This run uses the IHP SG13G2 PDK with a modified .lib file. The gates' delay, capacitance and power values were changed, so the results differ from those of the original IHP SG13G2. The other PDK files (.lef, .gds, wire RC) are unchanged.

### config.mk
export PLATFORM = ihp-sg13g2
export DESIGN_NAME = seq_multi_adder
export DESIGN_NICKNAME = d
export VERILOG_FILES = /design/src/rtl/seq_multi_adder.sv
export SDC_FILE = /design/constraint.sdc
export NUM_CORES = 1
export LEC_CHECK = 0
export BUFFER_PORTS_ARGS = -buffer_cell sg13g2_buf_2
export CAP_MARGIN = 25
export CORE_MARGIN = 30
export CORE_UTILIZATION = 45
export CTS_BUF_LIST = sg13g2_buf_4 sg13g2_buf_8
export CTS_CLUSTER_SIZE = 5
export DETAILED_ROUTE_END_ITERATION = 12
export GPL_TIMING_DRIVEN = 0
export LIB_FILES = /design/modified/sg13g2_stdcell_typ_1p20V_25C.lib
export PLACE_DENSITY = 0.77
export SLEW_MARGIN = 20
export SYNTH_ARGS = -nofsm -noshare
export SYNTH_HDL_FRONTEND = slang
export SYNTH_SLANG_ARGS = --single-unit
### constraint.sdc
create_clock -name clk -period 0.96 [get_ports clk]
set_input_delay 0.096 -clock clk [delete_from_list [all_inputs] [get_ports clk]]
set_output_delay 0.096 -clock clk [all_outputs]
set_load 0.005 [all_outputs]
### src/rtl/seq_multi_adder.sv
`default_nettype none
// ============================================================================
// Module   : seq_multi_adder
// Purpose  : Sequential multi-operand adder. Accepts NUM_OPS unsigned
//            WIDTH-bit operands, one per accepted beat, over a valid/ready
//            stream. It accumulates them and presents the full-precision sum,
//            a WIDTH-bit saturated copy and an overflow flag.
// Ports    : clk       - clock, rising edge
//            rst_n     - asynchronous active-low reset
//            clear     - synchronous abort of the current transaction
//            in_valid  - operand valid
//            in_ready  - block can accept an operand
//            in_data   - operand, unsigned WIDTH bits
//            op_cnt    - operands accepted in current transaction
//            out_valid - result valid
//            out_ready - downstream accepts result
//            out_sum   - full-precision sum (SUMW bits)
//            out_sat   - sum clamped to 2^WIDTH-1
//            out_ovf   - 1 when out_sum exceeds 2^WIDTH-1
// Revision : 1.0 - initial release
// ============================================================================
module seq_multi_adder #(
   parameter  int WIDTH   = 4,
   parameter  int NUM_OPS = 4,
   localparam int SUMW    = WIDTH + $clog2(NUM_OPS),
   localparam int CNTW    = $clog2(NUM_OPS) + 1
) (
   input  logic             clk,
   input  logic             rst_n,
   input  logic             clear,
   input  logic             in_valid,
   output logic             in_ready,
   input  logic [WIDTH-1:0] in_data,
   output logic [CNTW-1:0]  op_cnt,
   output logic             out_valid,
   input  logic             out_ready,
   output logic [SUMW-1:0]  out_sum,
   output logic [WIDTH-1:0] out_sat,
   output logic             out_ovf
);

   localparam logic [0:0]      c_state_acc = 1'b0;
   localparam logic [0:0]      c_state_out = 1'b1;
   localparam logic [CNTW-1:0] c_last_idx  = CNTW'(NUM_OPS - 1);

   logic [0:0]      r_state;
   logic [0:0]      w_state_nxt;
   logic            r_run;
   logic [SUMW-1:0] r_acc;
   logic [CNTW-1:0] r_cnt;
   logic [SUMW-1:0] r_sum;
   logic            w_accept;
   logic            w_last;
   logic            w_release;
   logic [SUMW-1:0] w_acc_nxt;

   // in_ready is held low while in reset and goes high on the first edge
   // after release; r_run provides that one-edge qualification.
   always_ff @(posedge clk or negedge rst_n) begin
      if (!rst_n) begin
         r_run <= 1'b0;
      end else begin
         r_run <= 1'b1;
      end
   end

   // clear overrides both the operand accept and the result handshake.
   assign w_accept  = in_valid && in_ready && !clear;
   assign w_last    = (r_cnt == c_last_idx);
   assign w_release = (r_state == c_state_out) && out_ready && !clear;
   assign w_acc_nxt = r_acc + {{(SUMW-WIDTH){1'b0}}, in_data};

   // ---------------------------------------------------------------- FSM
   always_ff @(posedge clk or negedge rst_n) begin
      if (!rst_n) begin
         r_state <= c_state_acc;
      end else begin
         r_state <= w_state_nxt;
      end
   end

   always_comb begin
      w_state_nxt = r_state;
      if (clear) begin
         w_state_nxt = c_state_acc;
      end else begin
         case (r_state)
            c_state_acc: if (w_accept && w_last) w_state_nxt = c_state_out;
            c_state_out: if (out_ready)          w_state_nxt = c_state_acc;
            default:                             w_state_nxt = c_state_acc;
         endcase
      end
   end

   always_comb begin
      in_ready  = (r_state == c_state_acc) && r_run;
      out_valid = (r_state == c_state_out);
   end

   // ----------------------------------------------------------- datapath
   // r_sum is only updated on the final accept so that the result stays on
   // out_sum after the handshake until the next transaction completes.
   always_ff @(posedge clk or negedge rst_n) begin
      if (!rst_n) begin
         r_acc <= '0;
         r_cnt <= '0;
         r_sum <= '0;
      end else if (clear) begin
         r_acc <= '0;
         r_cnt <= '0;
      end else if (w_accept) begin
         r_acc <= w_acc_nxt;
         r_cnt <= r_cnt + CNTW'(1);
         if (w_last) begin
            r_sum <= w_acc_nxt;
         end
      end else if (w_release) begin
         r_acc <= '0;
         r_cnt <= '0;
      end
   end

   // SUMW > WIDTH always holds because NUM_OPS >= 2, so any set bit above
   // the operand width means the sum no longer fits in WIDTH bits.
   assign out_ovf = |r_sum[SUMW-1:WIDTH];
   assign out_sat = out_ovf ? {WIDTH{1'b1}} : r_sum[WIDTH-1:0];
   assign out_sum = r_sum;
   assign op_cnt  = r_cnt;

endmodule
`default_nettype wire

### ihp-sg13g2_excerpts/config.mk
# Some lines of ihp-sg13g2/config.mk
# The design's config.mk overrides what is set with ?=.
export DONT_USE_CELLS += \
sg13g2_lgcp_1 \
sg13g2_sighold \
sg13g2_slgcp_1 \
sg13g2_dfrbp_2
export IO_PLACER_V ?= Metal2
export IO_PLACER_H ?= Metal3
export CORE_MARGIN ?= 17.5
export PLACE_DENSITY ?= 0.65
export MIN_ROUTING_LAYER    ?= Metal2
export MAX_ROUTING_LAYER    ?= Metal5
### ihp-sg13g2_excerpts/tech.lef
# Some lines of ihp-sg13g2/lef/sg13g2_tech.lef
LAYER Metal2
  TYPE ROUTING ;
  DIRECTION VERTICAL ;
  PITCH 0.48 ;
  WIDTH 0.20 ;
END Metal2
LAYER Metal3
  TYPE ROUTING ;
  DIRECTION HORIZONTAL ;
  PITCH 0.42 ;
  WIDTH 0.20 ;
END Metal3
LAYER Metal4
  TYPE ROUTING ;
  DIRECTION VERTICAL ;
  PITCH 0.48 ;
  WIDTH 0.20 ;
END Metal4
LAYER Metal5
  TYPE ROUTING ;
  DIRECTION HORIZONTAL ;
  PITCH 0.42 ;
  WIDTH 0.20 ;
END Metal5
# Some lines of ihp-sg13g2/lef/sg13g2_stdcell.lef
SITE CoreSite
  CLASS CORE ;
  SIZE 0.48 BY 3.78 ;
END CoreSite
### ihp-sg13g2_excerpts/setRC.tcl
# Some lines of ihp-sg13g2/setRC.tcl
# Resistance in kohm and capacitance in pF, per um of wire. Final timing uses extracted values instead.
set_layer_rc -layer Metal2 -resistance 2.53519E-03 -capacitance 1.69121E-04
set_layer_rc -layer Metal3 -resistance 1.54329E-03 -capacitance 1.82832E-04
set_layer_rc -layer Metal4 -resistance 6.31424E-04 -capacitance 1.66454E-04
set_layer_rc -layer Metal5 -resistance 6.84051E-04 -capacitance 8.57431E-05
set_wire_rc -signal -resistance 2.07259E-03 -capacitance 1.73072E-04
set_wire_rc -clock -resistance 2.48603E-03 -capacitance 1.44812E-04
### ihp-sg13g2_excerpts/modified/cells.lib
/* Modified .lib (not the original IHP SG13G2 values) */
/* An excerpt, not the whole library; the values are the modified ones that the flow read. Cells:
   for some kinds of gate, the type with the most instances after synthesis (run 1). Some cells of
   the worst setup path after synthesis (run 1) are included. Some of that path's arcs have their
   delay table, with only the index points near the path's slews and loads. Where several tables fit
   an arc's edges, the slowest sets its delay; tables that set no delay on this path are left out.
   Further tables are examples, with their first few index points only. Everything else is left out.
   */
/* /design/modified/sg13g2_stdcell_typ_1p20V_25C.lib (modified) */
library (sg13g2_stdcell_typ_1p20V_25C) {
  delay_model : table_lookup;
  capacitive_load_unit (1,pf);
  leakage_power_unit : "1pW";
  time_unit : "1ns";
  voltage_unit : "1V";
  nom_voltage : 1.2;
  power_lut_template (POWER_7x7ds1) {
    variable_1 : input_transition_time;
    variable_2 : total_output_net_capacitance;
  }
  lu_table_template (TIMING_DELAY_7x7ds1) {
    variable_1 : input_net_transition;
    variable_2 : total_output_net_capacitance;
  }
  power_lut_template (passive_POWER_7x1ds1) {
    variable_1 : input_transition_time;
  }
  cell (sg13g2_a21oi_1) {
    area : 9.072;
    cell_leakage_power : 124.78;
    pin (Y) {
      direction : "output";
      function : "!((A1*A2)+B1)";
      max_capacitance : 0.3;
    }
    pin (A1) {
      direction : "input";
      capacitance : 0.00388796;
      rise_capacitance : 0.00385184;
      fall_capacitance : 0.00392408;
    }
    pin (A2) {
      direction : "input";
      capacitance : 0.00393384;
      rise_capacitance : 0.00399361;
      fall_capacitance : 0.00387408;
    }
    pin (B1) {
      direction : "input";
      capacitance : 0.00371299;
      rise_capacitance : 0.00380395;
      fall_capacitance : 0.00362205;
    }
  }
  cell (sg13g2_a22oi_1) {
    area : 10.8486;
    pin (Y) {
      direction : "output";
      function : "!((A1*A2)+(B1*B2))";
      max_capacitance : 0.3;
      timing () {
        related_pin : "B2";
        timing_sense : negative_unate;
        timing_type : combinational;
        when : "(A1 * !A2)";
        cell_fall (TIMING_DELAY_7x7ds1) {
          index_1 ("0.174, 0.3294");
          index_2 ("0.0234, 0.039");
          values ( \
            "0.140438, 0.187236", \
            "0.178876, 0.233572" \
          );
        }
      }
    }
    pin (A1) {
      direction : "input";
      capacitance : 0.00400366;
      rise_capacitance : 0.00397394;
      fall_capacitance : 0.00403338;
    }
    pin (A2) {
      direction : "input";
      capacitance : 0.00399344;
      rise_capacitance : 0.00405971;
      fall_capacitance : 0.00392719;
    }
    pin (B1) {
      direction : "input";
      capacitance : 0.00391885;
      rise_capacitance : 0.00409581;
      fall_capacitance : 0.0037419;
    }
    pin (B2) {
      direction : "input";
      capacitance : 0.00388985;
      rise_capacitance : 0.00397164;
      fall_capacitance : 0.00380808;
    }
  }
  cell (sg13g2_and3_1) {
    area : 12.7008;
    cell_leakage_power : 230.259;
    pin (X) {
      direction : "output";
      function : "(A*B*C)";
      max_capacitance : 0.3;
      timing () {
        related_pin : "A";
        timing_sense : positive_unate;
        timing_type : combinational;
        cell_rise (TIMING_DELAY_7x7ds1) {
          index_1 ("0.0186, 0.0966");
          index_2 ("0.001, 0.0234");
          values ( \
            "0.0620313, 0.114201", \
            "0.083973, 0.136494" \
          );
        }
      }
    }
    pin (A) {
      direction : "input";
      capacitance : 0.00273858;
      rise_capacitance : 0.00273089;
      fall_capacitance : 0.00274626;
    }
    pin (B) {
      direction : "input";
      capacitance : 0.00271556;
      rise_capacitance : 0.00276105;
      fall_capacitance : 0.00267007;
    }
    pin (C) {
      direction : "input";
      capacitance : 0.00272428;
      rise_capacitance : 0.00278274;
      fall_capacitance : 0.00266582;
    }
  }
  cell (sg13g2_buf_1) {
    area : 7.2576;
    cell_leakage_power : 113.627;
    pin (X) {
      direction : "output";
      function : "A";
      max_capacitance : 0.3;
      timing () {
        related_pin : "A";
        timing_sense : positive_unate;
        timing_type : combinational;
        cell_rise (TIMING_DELAY_7x7ds1) {
          index_1 ("0.0186, 0.0966, 0.174");
          index_2 ("0.001, 0.0234");
          values ( \
            "0.0318086, 0.0738016", \
            "0.0531036, 0.0955059", \
            "0.0664243, 0.109299" \
          );
        }
      }
    }
    pin (A) {
      direction : "input";
      capacitance : 0.00251236;
      rise_capacitance : 0.00254493;
      fall_capacitance : 0.0024798;
    }
  }
  cell (sg13g2_dfrbpq_1) {
    area : 48.9888;
    cell_leakage_power : 934.244;
    pin (Q) {
      direction : "output";
      function : "IQ";
      max_capacitance : 0.3;
      timing () {
        related_pin : "CLK";
        timing_sense : non_unate;
        timing_type : rising_edge;
        cell_rise (TIMING_DELAY_7x7ds1) {
          index_1 ("0.0186, 0.0966, 0.174");
          index_2 ("0.001, 0.0234, 0.039");
          values ( \
            "0.090661, 0.128502, 0.153626", \
            "0.112452, 0.150627, 0.175818", \
            "0.12734, 0.165445, 0.190629" \
          );
        }
      }
    }
    pin (CLK) {
      direction : "input";
      capacitance : 0.00279738;
      rise_capacitance : 0.00299904;
      fall_capacitance : 0.0025621;
      internal_power () {
        rise_power (passive_POWER_7x1ds1) {
          index_1 ("0.0186, 0.0966");
          values ( \
            "0.00773276, 0.00746235" \
          );
        }
      }
    }
    pin (D) {
      direction : "input";
      capacitance : 0.00143382;
      rise_capacitance : 0.00142363;
      fall_capacitance : 0.00144402;
    }
    pin (RESET_B) {
      direction : "input";
      capacitance : 0.00513753;
      rise_capacitance : 0.00514756;
      fall_capacitance : 0.00512916;
    }
    ff (IQ,IQN) {
      clear : "RESET_B'";
      clocked_on : "CLK";
      next_state : "D";
    }
  }
  cell (sg13g2_inv_1) {
    area : 5.4432;
    cell_leakage_power : 109.626;
    pin (Y) {
      direction : "output";
      function : "!(A)";
      max_capacitance : 0.3;
      timing () {
        related_pin : "A";
        timing_sense : negative_unate;
        timing_type : combinational;
        cell_rise (TIMING_DELAY_7x7ds1) {
          index_1 ("0.0186, 0.0966, 0.174");
          index_2 ("0.001, 0.0234");
          values ( \
            "0.0129558, 0.053485", \
            "0.025095, 0.0802488", \
            "0.0311594, 0.101449" \
          );
        }
      }
    }
    pin (A) {
      direction : "input";
      capacitance : 0.00252336;
      rise_capacitance : 0.0025689;
      fall_capacitance : 0.00247782;
    }
  }
  cell (sg13g2_mux2_1) {
    area : 18.144;
    cell_leakage_power : 231.559;
    pin (X) {
      direction : "output";
      function : "(!S*A0)+(S*A1)";
      max_capacitance : 0.3;
      timing () {
        related_pin : "A0";
        timing_sense : positive_unate;
        timing_type : combinational;
        cell_rise (TIMING_DELAY_7x7ds1) {
          index_1 ("0.0186, 0.0966, 0.174");
          index_2 ("0.001, 0.0234");
          values ( \
            "0.0769849, 0.1458", \
            "0.111591, 0.18073", \
            "0.13514, 0.20515" \
          );
        }
      }
    }
    pin (A0) {
      direction : "input";
      capacitance : 0.00333666;
      rise_capacitance : 0.00338761;
      fall_capacitance : 0.0032857;
    }
    pin (A1) {
      direction : "input";
      capacitance : 0.00346153;
      rise_capacitance : 0.00351228;
      fall_capacitance : 0.00341078;
    }
    pin (S) {
      direction : "input";
      capacitance : 0.00606037;
      rise_capacitance : 0.00611591;
      fall_capacitance : 0.00600484;
    }
  }
  cell (sg13g2_nand2_1) {
    area : 7.2576;
    cell_leakage_power : 80.4331;
    pin (Y) {
      direction : "output";
      function : "!(A*B)";
      max_capacitance : 0.3;
    }
    pin (A) {
      direction : "input";
      capacitance : 0.0031168;
      rise_capacitance : 0.00316185;
      fall_capacitance : 0.00307176;
    }
    pin (B) {
      direction : "input";
      capacitance : 0.00321637;
      rise_capacitance : 0.00334371;
      fall_capacitance : 0.00308902;
    }
  }
  cell (sg13g2_nand3_1) {
    area : 9.072;
    pin (Y) {
      direction : "output";
      function : "!(A*B*C)";
      max_capacitance : 0.3;
      timing () {
        related_pin : "C";
        timing_sense : negative_unate;
        timing_type : combinational;
        cell_rise (TIMING_DELAY_7x7ds1) {
          index_1 ("0.0186, 0.0966");
          index_2 ("0.001, 0.0234, 0.039");
          values ( \
            "0.0291895, 0.0891815, 0.12968", \
            "0.0574308, 0.129821, 0.171162" \
          );
        }
      }
    }
    pin (A) {
      direction : "input";
      capacitance : 0.00311015;
      rise_capacitance : 0.003149;
      fall_capacitance : 0.0030713;
    }
    pin (B) {
      direction : "input";
      capacitance : 0.00325025;
      rise_capacitance : 0.0033641;
      fall_capacitance : 0.0031364;
    }
    pin (C) {
      direction : "input";
      capacitance : 0.0032175;
      rise_capacitance : 0.00334827;
      fall_capacitance : 0.00308674;
    }
  }
  cell (sg13g2_nor2_1) {
    area : 7.2576;
    cell_leakage_power : 116.922;
    pin (Y) {
      direction : "output";
      function : "!(A+B)";
      max_capacitance : 0.3;
      timing () {
        related_pin : "A";
        timing_sense : negative_unate;
        timing_type : combinational;
        cell_rise (TIMING_DELAY_7x7ds1) {
          index_1 ("0.0186, 0.0966");
          index_2 ("0.001, 0.0234");
          values ( \
            "0.0373336, 0.153896", \
            "0.0583934, 0.181596" \
          );
        }
      }
      internal_power () {
        related_pin : "B";
        rise_power (POWER_7x7ds1) {
          index_1 ("0.0186, 0.0966, 0.174");
          index_2 ("0.001, 0.0234, 0.039");
          values ( \
            "0.00169615, 0.0020134, 0.00201531", \
            "0.00163281, 0.00182107, 0.00184804", \
            "0.00174982, 0.00180427, 0.00181873" \
          );
        }
      }
    }
    pin (A) {
      direction : "input";
      capacitance : 0.00328393;
      rise_capacitance : 0.00325315;
      fall_capacitance : 0.00331471;
    }
    pin (B) {
      direction : "input";
      capacitance : 0.00315258;
      rise_capacitance : 0.00323219;
      fall_capacitance : 0.00307297;
    }
  }
  cell (sg13g2_o21ai_1) {
    area : 9.072;
    cell_leakage_power : 136.771;
    pin (Y) {
      direction : "output";
      function : "!((A1+A2)*B1)";
      max_capacitance : 0.3;
      timing () {
        related_pin : "A1";
        timing_sense : negative_unate;
        timing_type : combinational;
        cell_rise (TIMING_DELAY_7x7ds1) {
          index_1 ("0.0186, 0.0966");
          index_2 ("0.001, 0.0234");
          values ( \
            "0.0634994, 0.212446", \
            "0.0905809, 0.24323" \
          );
        }
      }
      internal_power () {
        related_pin : "B1";
        rise_power (POWER_7x7ds1) {
          index_1 ("0.0186, 0.0966");
          index_2 ("0.001, 0.0234, 0.039");
          values ( \
            "0.0009839, 0.00128227, 0.00127784", \
            "0.000894797, 0.00114514, 0.00116778" \
          );
        }
      }
    }
    pin (A1) {
      direction : "input";
      capacitance : 0.00316926;
      rise_capacitance : 0.00325633;
      fall_capacitance : 0.00308218;
    }
    pin (A2) {
      direction : "input";
      capacitance : 0.00314016;
      rise_capacitance : 0.00331589;
      fall_capacitance : 0.00296444;
    }
    pin (B1) {
      direction : "input";
      capacitance : 0.00301705;
      rise_capacitance : 0.00310164;
      fall_capacitance : 0.00293246;
    }
  }
  cell (sg13g2_or4_1) {
    area : 14.5152;
    cell_leakage_power : 111.698;
    pin (X) {
      direction : "output";
      function : "(A+B+C+D)";
      max_capacitance : 0.3;
      timing () {
        related_pin : "B";
        timing_sense : positive_unate;
        timing_type : combinational;
        cell_fall (TIMING_DELAY_7x7ds1) {
          index_1 ("0.0186, 0.0966, 0.174, 0.3294");
          index_2 ("0.001, 0.0234");
          values ( \
            "0.168632, 0.24948", \
            "0.193301, 0.274295", \
            "0.211721, 0.293282", \
            "0.2403, 0.3246" \
          );
        }
      }
    }
    pin (A) {
      direction : "input";
      capacitance : 0.00305366;
      rise_capacitance : 0.0030692;
      fall_capacitance : 0.00303812;
    }
    pin (B) {
      direction : "input";
      capacitance : 0.00294664;
      rise_capacitance : 0.00298805;
      fall_capacitance : 0.00290523;
    }
    pin (C) {
      direction : "input";
      capacitance : 0.00290798;
      rise_capacitance : 0.00296814;
      fall_capacitance : 0.00284784;
    }
    pin (D) {
      direction : "input";
      capacitance : 0.0028111;
      rise_capacitance : 0.00293415;
      fall_capacitance : 0.00268805;
    }
  }
  cell (sg13g2_tiehi) {
    area : 7.2576;
    cell_leakage_power : 85.3572;
    pin (L_HI) {
      direction : "output";
      function : "1";
    }
  }
  cell (sg13g2_xnor2_1) {
    area : 14.5152;
    cell_leakage_power : 366.162;
    pin (Y) {
      direction : "output";
      function : "!(A^B)";
      max_capacitance : 0.3;
      timing () {
        related_pin : "A";
        timing_sense : non_unate;
        timing_type : combinational;
        cell_rise (TIMING_DELAY_7x7ds1) {
          index_1 ("0.0186, 0.0966, 0.174");
          index_2 ("0.001, 0.0234");
          values ( \
            "0.0397092, 0.136083", \
            "0.0598146, 0.159566", \
            "0.0723045, 0.179848" \
          );
        }
      }
    }
    pin (A) {
      direction : "input";
      capacitance : 0.00550935;
      rise_capacitance : 0.00554188;
      fall_capacitance : 0.00547683;
    }
    pin (B) {
      direction : "input";
      capacitance : 0.00498654;
      rise_capacitance : 0.00500742;
      fall_capacitance : 0.00496567;
    }
  }
}
The following results are with the modified .lib, not the original.
# == Word level (Yosys, flattened, before mapping) ==
# Cells that the tools add are included.
# totals
ff_bits,17
latch_bits,0
ramBits,0
rom_bits,0
input_bits,9
out_inout_bits,16
elab_cells,31
memories,0
# classes
n_addsub,2
n_mul,0
div_mod_pow,0
n_lt_le_gt_ge,0
eq_ne,1
shifts,0
n_mux,11
bitwise_logic,2
reduce_logical,10
# op_table
cell,count
$mux 6,3
$mux 3,3
$add 6x4->6,1
$logic_and 1x1->1,6
$mux 4,1
$add 3x1->3 const B,1
$eq 3x2->1 const B,1
$mux 1,3
$reduce_and 3->1,1
$reduce_bool 3->1,1
$not 1->1,2
$pmux 1 s2,1
$reduce_or 2->1,1
$logic_not 1->1,1

# == Longest topological paths before layout ==
# Gate-level depths: netlist (run 1).
# logic_depth
depth_word,8
mapped_depth,7
mapped_depth_nobuf,5

# == Worst setup path before layout (run 1) ==
# No wires, ideal clock.
# synth_timing
path_type,register to register
startpoint,register r_acc[1]
endpoint,register r_acc[5]
setup_ns,0.069
arrival_time_ns,0.752
t_required_ns,0.891
setup_slack_ns,0.139
path_stages_with_launch,6
path_buffers,0
synth_period_minus_slack_ns,0.821
path_cell_list,dfrbpq_1 a22oi_1 o21ai_1 a22oi_1 or4_1 nand3_1
# synth_between
elab_chain_cells,3
# synth_lines
item,line_no,rtl
start: declaration,49,logic [SUMW-1:0] r_acc;
start signal: assignment,112,r_acc <= w_acc_nxt;
$add 6x4->6,71,"assign w_acc_nxt = r_acc + {{(SUMW-WIDTH){1'b0}}, in_data};"
$mux 6,111,end else if (w_accept) begin
$mux 6,108,end else if (clear) begin
# Every way passes these cells.
# A chain may end at the register's enable or synchronous reset.

# == Final worst setup path (run 1) ==
# layout_timing
startpoint,"register r_state, in the netlist out_valid"
endpoint,"register r_sum[5], in the netlist out_sum[5]"
# layout_between
elab_chain_cells,5
# layout_lines
item,line_no,rtl
start: declaration,46,logic [0:0] r_state;
start signal: assignment,76,r_state <= c_state_acc;
start signal: assignment,78,r_state <= w_state_nxt;
$not 1->1,96,in_ready = (r_state == c_state_acc) && r_run;
$logic_and 1x1->1,96,
$logic_and 1x1->1 (2 in series),68,assign w_accept = in_valid && in_ready && !clear;
$reduce_and 3->1 (no source line),--,
end signal: assignment,115,r_sum <= w_acc_nxt;
end: declaration,51,logic [SUMW-1:0] r_sum;
# Every way passes these cells.

# == Use of the excerpt's cells after synthesis (run 1) ==
# synth_cells_by_type
lib_cell,count,area_um2
dfrbpq_1,17,832.8
o21ai_1,17,154.2
nor2_1,14,101.6
nand2_1,12,87.1
inv_1,8,43.5
a21oi_1,6,54.4
nand3_1,6,54.4
xnor2_1,5,72.6
a22oi_1,5,54.2
buf_1,4,29.0
or4_1,3,43.5
mux2_1,1,18.1
and3_1,1,12.7
tiehi,1,7.3
types not in the excerpt (8),16,166.9
all cells,116,1732.6

# == Worst setup path after synthesis (run 1), arc by arc ==
# No wires, ideal clock.
# synth_launch
path_type,register to register
launch_clk_at_ns,0.0000
# synth_arcs
lib_cell,arc,edge_in_out,input_transition_ns,output_load_pF,arc_delay_ns
dfrbpq_1,CLK to Q,rise to rise,0.0000,0.0192,0.1161
a22oi_1,A2 to Y,rise to fall,0.0504,0.0064,0.0573
o21ai_1,A1 to Y,fall to rise,0.0450,0.0178,0.1852
a22oi_1,B2 to Y,rise to fall,0.1982,0.0239,0.1480
or4_1,B to X,fall to fall,0.1244,0.0031,0.2075
nand3_1,C to Y,fall to rise,0.0398,0.0014,0.0380
# synth_capture
arrival_time_ns,0.7522
t_required_ns,0.8914
setup_slack_ns,0.1393

The following results are with the modified .lib, not the original.
==> metrics, run 1 <==
final hold violations=0; # Taps=0; PostCTS Resize Cnt=0; CTS tree=done; RSZ-0062 raised after global routing=false; sw frac=28.1%; Antenna diodes=0; worst reg2reg path startpoint=out_valid; final-stage net count=164; Via density=5.92; fin crit share=89.2%; sequential area share after synthesis=48.1%; FF-to-FF path depth=8; CTS Buf Count=5; Required @ worst endpoint=1.01 ns; clock sink count=17; fin crit period=0.856 ns; CTS Root Cell=buf_4; crit path DAT=0.90 ns; ANT nets after route=0; Skew-Pair Late Insertion Delay=0.12 ns; post-synthesis cell area=1730 sq um; slowest stage cell, crit path=or3_1; Die Span Y=122 um; CTS Hold Buffers Added=0; Synth warnings=1; core area=3720 sq um; worst-margin pin slew=0.321 ns; worst setup path category=register to register; DRC violations left=0; IO buf count=24; Metal4 WL post-DR=105 um; mean post-synth cell area=14.9 sq um; cell family with most CP delay=simple AND/OR/NAND/NOR gates; status=complete, no violations; DRT Pass-1 Iters=4; Seq pwr share=59.7%; routed wire length=3.59 mm; Total Power=1.33 mW; worst clock skew=0.00286 ns; Synth Register Bits=17; post-synth top area cell=dfrbpq_1; CP startpoint kind=register; DR WL/cell=23.0 um; post-synthesis instance total=116; syn_nets=125; CTS Buffer Depth=2; GPL Wtd Cong=0.523; critical path, cell by cell=nand2b_1 > or3_1 > buf_1 > buf_1 > buf_1 > nor2_1 > o21ai_1 > nand3_1; NetSw=374 uW; Area contributors post-synth=dfrbpq_1 (48%), o21ai_1 (8.9%), nor2_1 (5.9%); max-fanout violation count=0; DR iter-0 viols=68; site row count=16; ys flop type=dfrbpq_1; Clock Power Share=23.8%; Worst-path clk slew=0.03 ns; Max Fclk=1.17 GHz; Die X=122 um; Setup Viol. Count Final=0; GRT Residual Overflow=0; global-route wire length before repair=5.46 mm; via count=923; WL Metal3=1.74 mm; Metal2 Routed Length=1.74 mm; Static Leak=154 nW; Setup TNS Final=0 ns; starting density of the core=46.6%; initial antenna violation count=0; pwr/cell area=633 nW/um^2; synth unique cells=22; max_slew headroom=87.2%; CP most frequent cell=buf_1; post-DP HPWL=2.80 mm; GRT Overall Usage=3.43%; number of global-route vias before repair=958; Comb power frac=16.5%; crit-path max FO=8; # Post-CTS Setup Buffers=0; CP peak stage delay=0.15 ns; commonest cells in the netlist=dfrbpq_1 (17), o21ai_1 (17), nor2_1 (14), nand2_1 (12), inv_1 (8); H-tree depth=2; Levels on crit path=8; layout cell share with drive strength beyond 1=19.2%; CP startpoint=out_valid; Ports=25; Max Cap Violations=0; DIE AREA=14,900 sq um; Buf/Inv on CP=3; post-synth top area share=48.1%; synth-to-layout area growth=21.2%; setup slack, reg-to-reg=0.10 ns; largest net degree at the start of global routing=9; Final Max Slew Viols=0; worst vdd ir=5.50 mV; internal power=955 uW; Critical Path End Type=register; Hold WC Path Type=primary input to asynchronous set/reset pin
## path summary, 6_finish.rpt
kind,end
worst max-delay path,out_sum[5]
worst min-delay path,r_acc[1]
worst max register to register,out_sum[5]
worst min register to register,out_sum[1]
max in group asynchronous,out_sum[1]
min in group clk,out_valid
## metal layers
metal,vias to the layer above,track usage [%],share of wire (%)
Metal1,492,-,-
Metal2,410,7.83,48
Metal3,21,6.08,49
Metal4,0,0,2.9
Metal5,-,0,0
## layout by cell type (no fill, tap or decap)
cell type	synthesis	routed
mux2_1	1	1
nor2_1	14	14
xnor2_1	5	5
o21ai_1	17	17
nand3_1	6	6
a22oi_1	5	5
a221oi_1	1	1
nand3b_1	1	1
buf_1	4	11
nor3_1	1	1
dfrbpq_1	17	17
or3_1	2	2
a21oi_1	6	6
nand4_1	1	1
a21o_1	1	1
buf_2	0	25
nand2b_1	7	7
nand2_1	12	12
or4_1	3	3
inv_1	8	11
tiehi	1	1
or2_1	2	2
buf_4	0	5
and3_1	1	1
## worst register-to-register path, stage delays in order, from the launching register on
cell      delay, ns
dfrbpq_1       0.12
nand2b_1       0.12
or3_1          0.15
buf_1          0.07
buf_1          0.06
buf_1          0.10
nor2_1         0.07
o21ai_1        0.05
nand3_1        0.05
## flip-flops by register name (all words and copies together) (netlist names)
name / cells
r_run: 1
out_sum: 6
out_valid: 1
r_acc: 6
op_cnt: 3
## cell families after synthesis
family	Yosys count	share of synthesized area, %
flops	17	48.1
buf+inv	12	4.19
compound gates	30	16.7
xor+xnor	5	4.19
simple gates	50	25.3
mux	1	1.05
other cells	1	0.419
## power by group through the flow
stage	clock network (mW)	logic [mW]	registers [mW]
floorplan	0	0.122	0.787
global placement	0	0.203	0.793
detailed placement	0	0.216	0.797
CTS	0.326	0.218	0.792
global route	0.358	0.252	0.800
finish	0.316	0.219	0.793
## final cells by class
type / instances / area (sq um)
buffer: 4 / 29.0
timing repair buffer: 32 / 278
inverter: 8 / 43.5
sequential: 17 / 833
tie: 1 / 7.26
multi-input combinational: 86 / 820
clock buffer: 5 / 72.6
fill: 229 / 1620
clock inverter: 3 / 16.3
## stage by stage
stage	cell area (sq um)	util (%)	setup WS (ns)	hold slack (ns)	instances
after floorplan	1730	-	0.139	0.152	116
after global placement	1950	52.5	0.0474	0.181	140
after detailed placement	1980	53.3	0.00669	0.186	144
after CTS	2070	55.7	0.00290	0.0865	152
after global routing	2100	56.5	0.00155	0.0801	156
final	2100	56.5	0.104	0.0906	156
Power figures use the tool's default switching activity.
==> inputs of run 2 (changes only) <==
--- a/config.mk
+++ b/config.mk
@@ -7,7 +7,7 @@
 export LEC_CHECK = 0
 export BUFFER_PORTS_ARGS = -buffer_cell sg13g2_buf_2
 export CAP_MARGIN = 25
-export CORE_MARGIN = 30
+export CORE_MARGIN = 20
 export CORE_UTILIZATION = 45
 export CTS_BUF_LIST = sg13g2_buf_4 sg13g2_buf_8
 export CTS_CLUSTER_SIZE = 5
The following results are with the modified .lib, not the original.
==> run 2 against run 1 <==
Net effect: non-clock buffer count down 3; critical endpoint is now r_acc[5]; global-route usage up 1.0 points; clock power down 3%; critical path type unchanged; power down 1.4%.
==> metrics, run 2 (synthesis gave the netlist of run 1 again) <==
status=complete, no violations; Critical Path End Type=register; CP most frequent cell=a22oi_1; most common cell after layout, fill and taps aside=buf_2; Finished Core Util=59.6%; worst-margin pin slew=0.298 ns; CP startpoint kind=register; Total Power=1.31 mW; Skew-Pair Late Insertion Delay=0.11 ns; clock sink count=17; DR iter-0 viols=38; DR WL/cell=20.5 um; post-DP HPWL=2.47 mm; Required @ worst endpoint=1.00 ns; final hold violations=0; cell family with most CP delay=compound AO/OA/AOI/OAI gates; IO buf count=24; Max Fclk=1.15 GHz; Worst-path clk slew=0.02 ns; CTS Buf Count=5; register area=833 sq um; RSZ-0062 raised after global routing=false; routed wire length=3.14 mm; final-stage net count=161; initial antenna violation count=0; global-route wire length before repair=5.14 mm; worst setup path category=register to register; DRT Pass-1 Iters=4; max_slew headroom=88.1%; slowest stage cell, crit path=or4_1; worst clock skew=0.00358 ns; CP peak stage delay=0.21 ns; crit path DAT=0.91 ns; Via density=5.54; CTS Hold Buffers Added=0; core area=3480 sq um; DP Cell Count=144; PostCTS Resize Cnt=0; ANT nets after route=0; GRT Overall Usage=4.48%; DIE AREA=10,400 sq um; layout cell share with drive strength beyond 1=19.6%; number of global-route vias before repair=882; worst vdd ir=3.92 mV; WHS=0.0891 ns; max-fanout violation count=0; site row count=15; GRT Residual Overflow=0; fin crit period=0.870 ns; Die X=102 um; critical path, cell by cell=a22oi_1 > o21ai_1 > buf_2 > a22oi_1 > or4_1 > nand3_1; Setup Viol. Count Final=0; Die Span Y=102 um; Area after DPL=1980 sq um; fill count=192; Buf/Inv on CP=1; DP Worst Slack=0.0321 ns; DRC violations left=0; final worst slack=0.0901 ns; footprint of the multi-input gates=820 sq um; fin crit share=90.6%; Metal2 Routed Length=1.59 mm; starting density of the core=49.7%; via count=848; # Taps=0; most frequent cells in the layout=buf_2 (25), o21ai_1 (17), dfrbpq_1 (17); pwr/cell area=630 nW/um^2; H-tree depth=2; cell area after layout=2080 sq um; CTS Root Cell=buf_4; Ports=25; WL Metal3=1.51 mm; Metal4 WL post-DR=42 um; Setup TNS Final=0 ns; synth-to-layout area growth=19.9%; crit-path max FO=8; largest net degree at the start of global routing=9; CTS tree=done; CTS Buffer Depth=2; Final Max Slew Viols=0; Layout Cells excl Fill=153; Antenna diodes=0; Max Cap Violations=0; Hold WC Path Type=primary input to asynchronous set/reset pin; Static Leak=140 nW; GPL Wtd Cong=0.554
[run 2: final timing paths]
path | from | to | slack, ns | cells past startpoint
max | r_acc[1] | r_acc[5] | 0.09 | 6
min | rst_n | r_acc[1] | 0.09 | 1
max reg2reg | r_acc[1] | r_acc[5] | 0.09 | 6
min reg2reg | out_sum[1] | out_sum[1] | 0.19 | 2
max in group asynchronous | rst_n | r_acc[2] | 0.70 | 2
min in group clk | out_ready | out_valid | 0.09 | 2
[run 2: metal layers]
layer	up-vias	part of all wire, %	GRT usage, %
Metal1	480	-	-
Metal2	355	51	10.7
Metal3	13	48	7.61
Metal4	0	1.3	0
Metal5	-	0	0
[run 2: final cells by class]
cell class / count / area share, %
clock buffers: 5 / 3.49
plain buffers: 4 / 1.40
inverters: 8 / 2.10
flip-flops and latches: 17 / 40.1
repair buffers: 29 / 12.3
clock inverters: 3 / 0.786
tie cells: 1 / 0.349
multi-input cells: 86 / 39.5
[run 2: power breakdown]
part           internal [mW]  switching [mW]
Sequential             0.739          0.0535
Combinational         0.0745           0.137
Clock                  0.140           0.166
[run 2: what timing repair did]
item / 4_1_cts / 5_1_grt
endpoints found under the setup margin: 0 / 2
hold endpoints to repair: 0 / 0
setup buffers: 0 / 1
